`src/rtl/sipo_pkg.sv`:
```
// Shared types and constants for the serial-in / parallel-out receiver.
package sipo_pkg;

    // Collector state: IDLE holds no bits, SHIFT holds a partial word.
    typedef enum logic {
        IDLE  = 1'b0,
        SHIFT = 1'b1
    } state_t;

    localparam int DEFAULT_WIDTH = 4;

endpackage

```
`src/rtl/sipo_rx_if.sv`:
```
// Serial input, parallel output and status bundle for sipo_rx.
interface sipo_rx_if
    import sipo_pkg::*;
#(
    parameter int WIDTH = DEFAULT_WIDTH
);
    logic             ena;
    logic             sin;
    logic             sof;
    logic             q_ready;
    logic             clr_ovr;
    logic [WIDTH-1:0] q;
    logic             q_valid;
    logic             overrun;
    logic             busy;

    // Producer/consumer side.
    modport master (
        output ena, sin, sof, q_ready, clr_ovr,
        input  q, q_valid, overrun, busy
    );

    // Receiver side.
    modport slave (
        input  ena, sin, sof, q_ready, clr_ovr,
        output q, q_valid, overrun, busy
    );
endinterface

```
`src/rtl/sipo_shift.sv`:
```
// Shift/insert datapath: accumulates serial bits into a partial word.
// word_nxt is the value the register takes on this edge when shift_en=1,
// so the controller can capture a completed word on the same edge.
module sipo_shift
    import sipo_pkg::*;
#(
    parameter int WIDTH     = DEFAULT_WIDTH,
    parameter bit MSB_FIRST = 1'b1
) (
    input  logic             clk,
    input  logic             areset,
    input  logic             shift_en,
    input  logic             restart,
    input  logic             sin,
    output logic [WIDTH-1:0] word_nxt,
    output logic [WIDTH-1:0] word
);
    logic [WIDTH-1:0] base;

    // Restart starts from an empty word so stale bits never leak into q.
    always_comb begin
        base     = restart ? '0 : word;
        word_nxt = base;
        if (MSB_FIRST) word_nxt = {base[WIDTH-2:0], sin};
        else           word_nxt = {sin, base[WIDTH-1:1]};
    end

    // Partial word register.
    always_ff @(posedge clk or negedge areset) begin
        if (!areset)       word <= '0;
        else if (shift_en) word <= word_nxt;
    end
endmodule

```
`src/rtl/sipo_rx.sv`:
```
// Serial-to-parallel receiver: bit collector FSM, single-entry output
// buffer with ready/valid handshake, and sticky overrun flag.
module sipo_rx
    import sipo_pkg::*;
#(
    parameter int WIDTH     = DEFAULT_WIDTH,
    parameter bit MSB_FIRST = 1'b1
) (
    input  logic       clk,
    input  logic       areset,
    sipo_rx_if.slave   bus
);
    localparam int CW = $clog2(WIDTH);
    localparam logic [CW-1:0] LAST = CW'(WIDTH - 1);

    state_t           state_q, state_d;
    logic [CW-1:0]    cnt_q, cnt_d;
    logic [CW-1:0]    bidx;
    logic             complete;
    logic             restart;
    logic [WIDTH-1:0] word_nxt;
    logic [WIDTH-1:0] word;
    logic [WIDTH-1:0] q_r;
    logic             q_valid_r;
    logic             overrun_r;

    sipo_shift #(
        .WIDTH     (WIDTH),
        .MSB_FIRST (MSB_FIRST)
    ) u_shift (
        .clk      (clk),
        .areset   (areset),
        .shift_en (bus.ena),
        .restart  (restart),
        .sin      (bus.sin),
        .word_nxt (word_nxt),
        .word     (word)
    );

    // Collector state and bit count.
    always_ff @(posedge clk or negedge areset) begin
        if (!areset) begin
            state_q <= IDLE;
            cnt_q   <= '0;
        end else begin
            state_q <= state_d;
            cnt_q   <= cnt_d;
        end
    end

    // Next-state: sof forces the current bit to be bit 0 of a new word.
    always_comb begin
        state_d  = state_q;
        cnt_d    = cnt_q;
        bidx     = bus.sof ? '0 : cnt_q;
        complete = 1'b0;
        restart  = bus.sof || (state_q == IDLE);
        if (bus.ena) begin
            if (bidx == LAST) begin
                complete = 1'b1;
                state_d  = IDLE;
                cnt_d    = '0;
            end else begin
                state_d  = SHIFT;
                cnt_d    = bidx + 1'b1;
            end
        end
    end

    // Output buffer: a completing word is stored only if the slot is free
    // or being drained this cycle; otherwise it is dropped.
    always_ff @(posedge clk or negedge areset) begin
        if (!areset) begin
            q_r       <= '0;
            q_valid_r <= 1'b0;
        end else if (complete && (!q_valid_r || bus.q_ready)) begin
            q_r       <= word_nxt;
            q_valid_r <= 1'b1;
        end else if (!complete && q_valid_r && bus.q_ready) begin
            q_valid_r <= 1'b0;
        end
    end

    // Sticky overrun; a new drop beats a simultaneous clear.
    always_ff @(posedge clk or negedge areset) begin
        if (!areset)                                      overrun_r <= 1'b0;
        else if (complete && q_valid_r && !bus.q_ready)   overrun_r <= 1'b1;
        else if (bus.clr_ovr)                             overrun_r <= 1'b0;
    end

    assign bus.q       = q_r;
    assign bus.q_valid = q_valid_r;
    assign bus.overrun = overrun_r;
    assign bus.busy    = (state_q == SHIFT);
endmodule

```
`src/flat_wrapper.sv`:
```
// flat-port wrapper written by rule: the top's interface ports become plain ports
module sipo_rx_flat import sipo_pkg::*;
#(
    parameter int WIDTH     = DEFAULT_WIDTH,
    parameter bit MSB_FIRST = 1'b1
)
  (clk, areset, bus_ena, bus_sin, bus_sof, bus_q_ready, bus_clr_ovr, bus_q, bus_q_valid, bus_overrun, bus_busy);
  sipo_rx_if #(.WIDTH(WIDTH)) bus_i ();
  input  logic clk;
  input  logic areset;
  input wire logic [$bits(bus_i.ena)-1:0] bus_ena;
  input wire logic [$bits(bus_i.sin)-1:0] bus_sin;
  input wire logic [$bits(bus_i.sof)-1:0] bus_sof;
  input wire logic [$bits(bus_i.q_ready)-1:0] bus_q_ready;
  input wire logic [$bits(bus_i.clr_ovr)-1:0] bus_clr_ovr;
  output wire logic [$bits(bus_i.q)-1:0] bus_q;
  output wire logic [$bits(bus_i.q_valid)-1:0] bus_q_valid;
  output wire logic [$bits(bus_i.overrun)-1:0] bus_overrun;
  output wire logic [$bits(bus_i.busy)-1:0] bus_busy;
  assign bus_i.ena = bus_ena;
  assign bus_i.sin = bus_sin;
  assign bus_i.sof = bus_sof;
  assign bus_i.q_ready = bus_q_ready;
  assign bus_i.clr_ovr = bus_clr_ovr;
  assign bus_q = bus_i.q;
  assign bus_q_valid = bus_i.q_valid;
  assign bus_overrun = bus_i.overrun;
  assign bus_busy = bus_i.busy;
  sipo_rx #(.WIDTH(WIDTH), .MSB_FIRST(MSB_FIRST)) u_core (.clk(clk), .areset(areset), .bus(bus_i));
endmodule
```
`config.mk`:
```
export PLATFORM = asap7
export DESIGN_NAME = sipo_rx_flat
export DESIGN_NICKNAME = d
export VERILOG_FILES = /design/src/rtl/sipo_pkg.sv /design/src/rtl/sipo_rx_if.sv /design/src/rtl/sipo_shift.sv /design/src/rtl/sipo_rx.sv /design/src/flat_wrapper.sv
export SDC_FILE = /design/constraint.sdc
export NUM_CORES = 1
export LEC_CHECK = 0
export ABC_AREA = 1
export BUFFER_PORTS_ARGS = -buffer_cell BUFx2_ASAP7_75t_R
export CORE_ASPECT_RATIO = 1.4
export CORE_MARGIN = 2
export CORE_UTILIZATION = 30
export CORNER = WC
export DETAILED_ROUTE_END_ITERATION = 7
export SYNTH_ARGS = -nofsm -noshare
export SYNTH_HDL_FRONTEND = slang
export SYNTH_SLANG_ARGS = --single-unit
```
`constraint.sdc`:
```
# times in ps, capacitances in fF
create_clock -name clk -period 286 [get_ports clk]
set_clock_uncertainty 20 [all_clocks]
set_input_delay 42.9 -clock clk [delete_from_list [all_inputs] [get_ports clk]]
set_output_delay 42.9 -clock clk [all_outputs]
set_load 2 [all_outputs]
```
==> impl_metrics.tcl <==
set metrics [dict create \
    dr_wl_m4_um 19 \
    grt_max_degree 13 \
    io_pins 14 \
    synth-adder-area-share_pct 0 \
    outcome "finished with violations" \
    crit_fanout 2 \
    synth_compound_area_share_pct 12.0 \
    critPathRequiredTime_ps 223 \
    worst_slack_ps -3.84 \
    drt-m2-wl_um 73 \
    cp_slowest_cell "DFFASRHQNx1" \
    violations "setup timing" \
    syn_area_um2 10.2 \
    diodes 0 \
    routed-via-count 638 \
    vdd_drop_max_uv 2440 \
    cts_max_level 1 \
    drt_iter0_drc 7 \
    fillers 172 \
    clockBufferDepth 2 \
    postLayoutCoreUtil_pct 45.9 \
    grt-ovfl-total 0 \
    cp_cell_sequence "INVx1 > BUFx3" \
    grt_use_total_pct 2.37 \
    reg2reg_depth 5 \
    rr_startpoint "u_core.cnt_q[0]" \
    worst_pin_slew_ps 85.8 \
    fmax_mhz 3450 \
    drv_cap 0 \
    post-route-drc-count 0 \
    grt_pass1_vias 636 \
    max_slew_margin_pct 73.2 \
    synth.distinct_cells 19 \
    dr.max_layer_used "M5" \
    timing.rr.end "u_core.cnt_q[1]" \
    setup_viol 3 \
    startpoint_type "register" \
    slew_viol_final 0 \
    gp_routability_congestion 0.492 \
    nNetsFinal 115 \
    initial_core_util_pct 32.5 \
    grt_pass1_wl_um 300 \
    wl_m3_um 84 \
    critPathCaptureType "primary output" \
    synth_cells 63 \
    p_leak_uw 0.139 \
    synthSimpleGateAreaFrac_pct 32.1 \
    instances_no_fill 155 \
    core-area_um2 31.5 \
    dp_slack_ps -12.2 \
    fp.dieH_um 10.9 \
    path_class "reg2out" \
    die-width_um 8.93 \
    routedWlPerCell_um 1.16 \
    slowest_delay_ps 112 \
    arrival_ps 227 \
    rsz0062_at_grt "true" \
    dpl-instance-area_um2 13.2 \
    synth-seq-cells 12 \
    worst_hold_path_type "in2async" \
    cts_tree "built" \
    synthXorXnorAreaFrac_pct 0 \
    r2r_slack_ps -0.6 \
    die_area_um2 97.4 \
    design_area_um2 14.5 \
    power_density_nw_per_um2 7610 \
    clk_pin_slew_ps 39 \
    root_buffer "BUFx2" \
    drt-total-wl_um 180 \
    dp_cells 140 \
    synth_comb_area_leader "simple AND/OR/NAND/NOR gates" \
    final_common_cell "BUFx2" \
    numPortBuffers 13 \
    drive_gt1_share_pct 53.3 \
    finalCritPeriodShare_pct 101 \
    drtAntennaViolNets 0 \
    vias_per_cell 4.12 \
    clkLatencyLatePin_ps 62 \
    clock-sinks 12 \
    dr.pass1.iters 2 \
    yosys_warnings 1 \
    synth_area_per_cell_um2 0.162 \
    area_growth_pct 41.5 \
    hpwl_um 143 \
    final.min_clock_period_ps 290 \
    cts_buffers 3 \
    final_cell_mix "BUFx2 (28), DFFASRHQNx1 (12), TIEHIx1 (12), INVx2 (8), NAND2x2 (7)" \
    seq_area_frac_synth_pct 44.5 \
    hold_viol_final 0 \
    rows 24 \
]
-- metal layers --
| metal | up-vias | track usage [%] |
|---|---|---|
| M2 | 333 | 5.17 |
| M5 | 0 | 0.693 |
| M6 | 0 | 0 |
| M7 | - | 0 |
| M4 | 5 | 1.45 |
| M3 | 31 | 4.33 |
| M1 | 269 | - |
-- sequential cells by signal, indices dropped and copies added, names as in the netlist --
name	count
u_core.bus.q	4
u_core.bus.overrun	1
u_core.cnt_q	2
u_core.bus.q_valid	1
u_core.bus.busy	1
u_core.u_shift.word	3
-- cells in the mapped netlist --
cell type | n | area, µm²
DFFASRHQNx1 | 12 | 4.55
NAND2x2 | 7 | 1.02
INVx2 | 6 | 0.350
INVx1 | 5 | 0.219
NAND3x1 | 4 | 0.642
NOR2x1 | 4 | 0.350
OAI21x1 | 4 | 0.467
AO21x1 | 3 | 0.262
NAND2x1 | 3 | 0.262
NOR2x2 | 3 | 0.437
NOR3x1 | 3 | 0.481
OA21x2 | 2 | 0.204
AND2x2 | 1 | 0.0875
AOI22x1 | 1 | 0.146
BUFx12f | 1 | 0.262
BUFx6f | 1 | 0.146
INVx8 | 1 | 0.146
OAI22x1 | 1 | 0.146
TIEHIx1 | 1 | 0.0437
-- final cells by class --
type / instances / area [µm²] / share of cell area [%]
multi-input combinational: 36 / 4.51 / 31.1
tie: 12 / 0.525 / 3.63
timing repair buffer: 31 / 2.35 / 16.2
clock buffer: 4 / 0.394 / 2.72
tap: 48 / 1.40 / 9.68
inverter: 12 / 0.744 / 5.14
sequential: 12 / 4.55 / 31.5
-- kinds of logic (layout without fill, tap and decap cells) --
group           Yosys count  in the layout
compound gates           11             11
buf+inv                  14             47
flops                    12             12
other cells               1             12
simple gates             25             25
-- stage by stage --
| stage | TNS, ps | hold WS, ps | power [µW] |
|---|---|---|---|
| 3_5_place_dp | -48.1 | 36.7 | 76.0 |
| 5_1_grt | -83.9 | 1.19 | 114 |
| 4_1_cts | -13.4 | 1.78 | 109 |
| 6_report | -5.22 | 3.62 | 110 |
| 3_3_place_gp | -28.8 | 36.5 | 75.4 |
| 2_1_floorplan | -23.6 | -5.35 | 66.3 |
-- power breakdown --
group	internal (µW)	leakage (µW)	switching [µW]
clock	17.5	0.00613	13.5
combinational	18.0	0.107	20.8
sequential	36.0	0.0261	4.07
total	71.6	0.139	38.3
-- worst max-delay path, delay by kind of cell, from the launching register on --
| family | cells | cell delay (ps) |
|---|---|---|
| buffers and inverters | 2 | 52 |
| flip-flops | 1 | 112 |
-- how the worst max path moves through the flow --
| stage | to | depth (start not counted) | start |
|---|---|---|---|
| 4_1_cts | bus_q_valid | 2 | u_core.bus.q_valid |
| 6_report | bus_q_valid | 2 | u_core.bus.q_valid |
| 3_3_place_gp | u_core.bus.q[2] | 5 | u_core.cnt_q[0] |
| 3_5_place_dp | u_core.cnt_q[1] | 5 | u_core.cnt_q[0] |
| 5_1_grt | bus_q_valid | 2 | u_core.bus.q_valid |
| 2_1_floorplan | u_core.bus.q[0] | 5 | u_core.cnt_q[0] |
-- timing repair --
| item | in CTS | in global routing |
|---|---|---|
| hold buffers | 5 | 0 |
| setup buffers | 4 | 2 |
| pin swaps | 3 | 3 |
| resized for setup | 5 | 3 |
| endpoints found under the setup margin | 7 | 12 |
| hold endpoints to repair | 15 | 0 |
No activity file was read; power rests on OpenSTA's default activity.
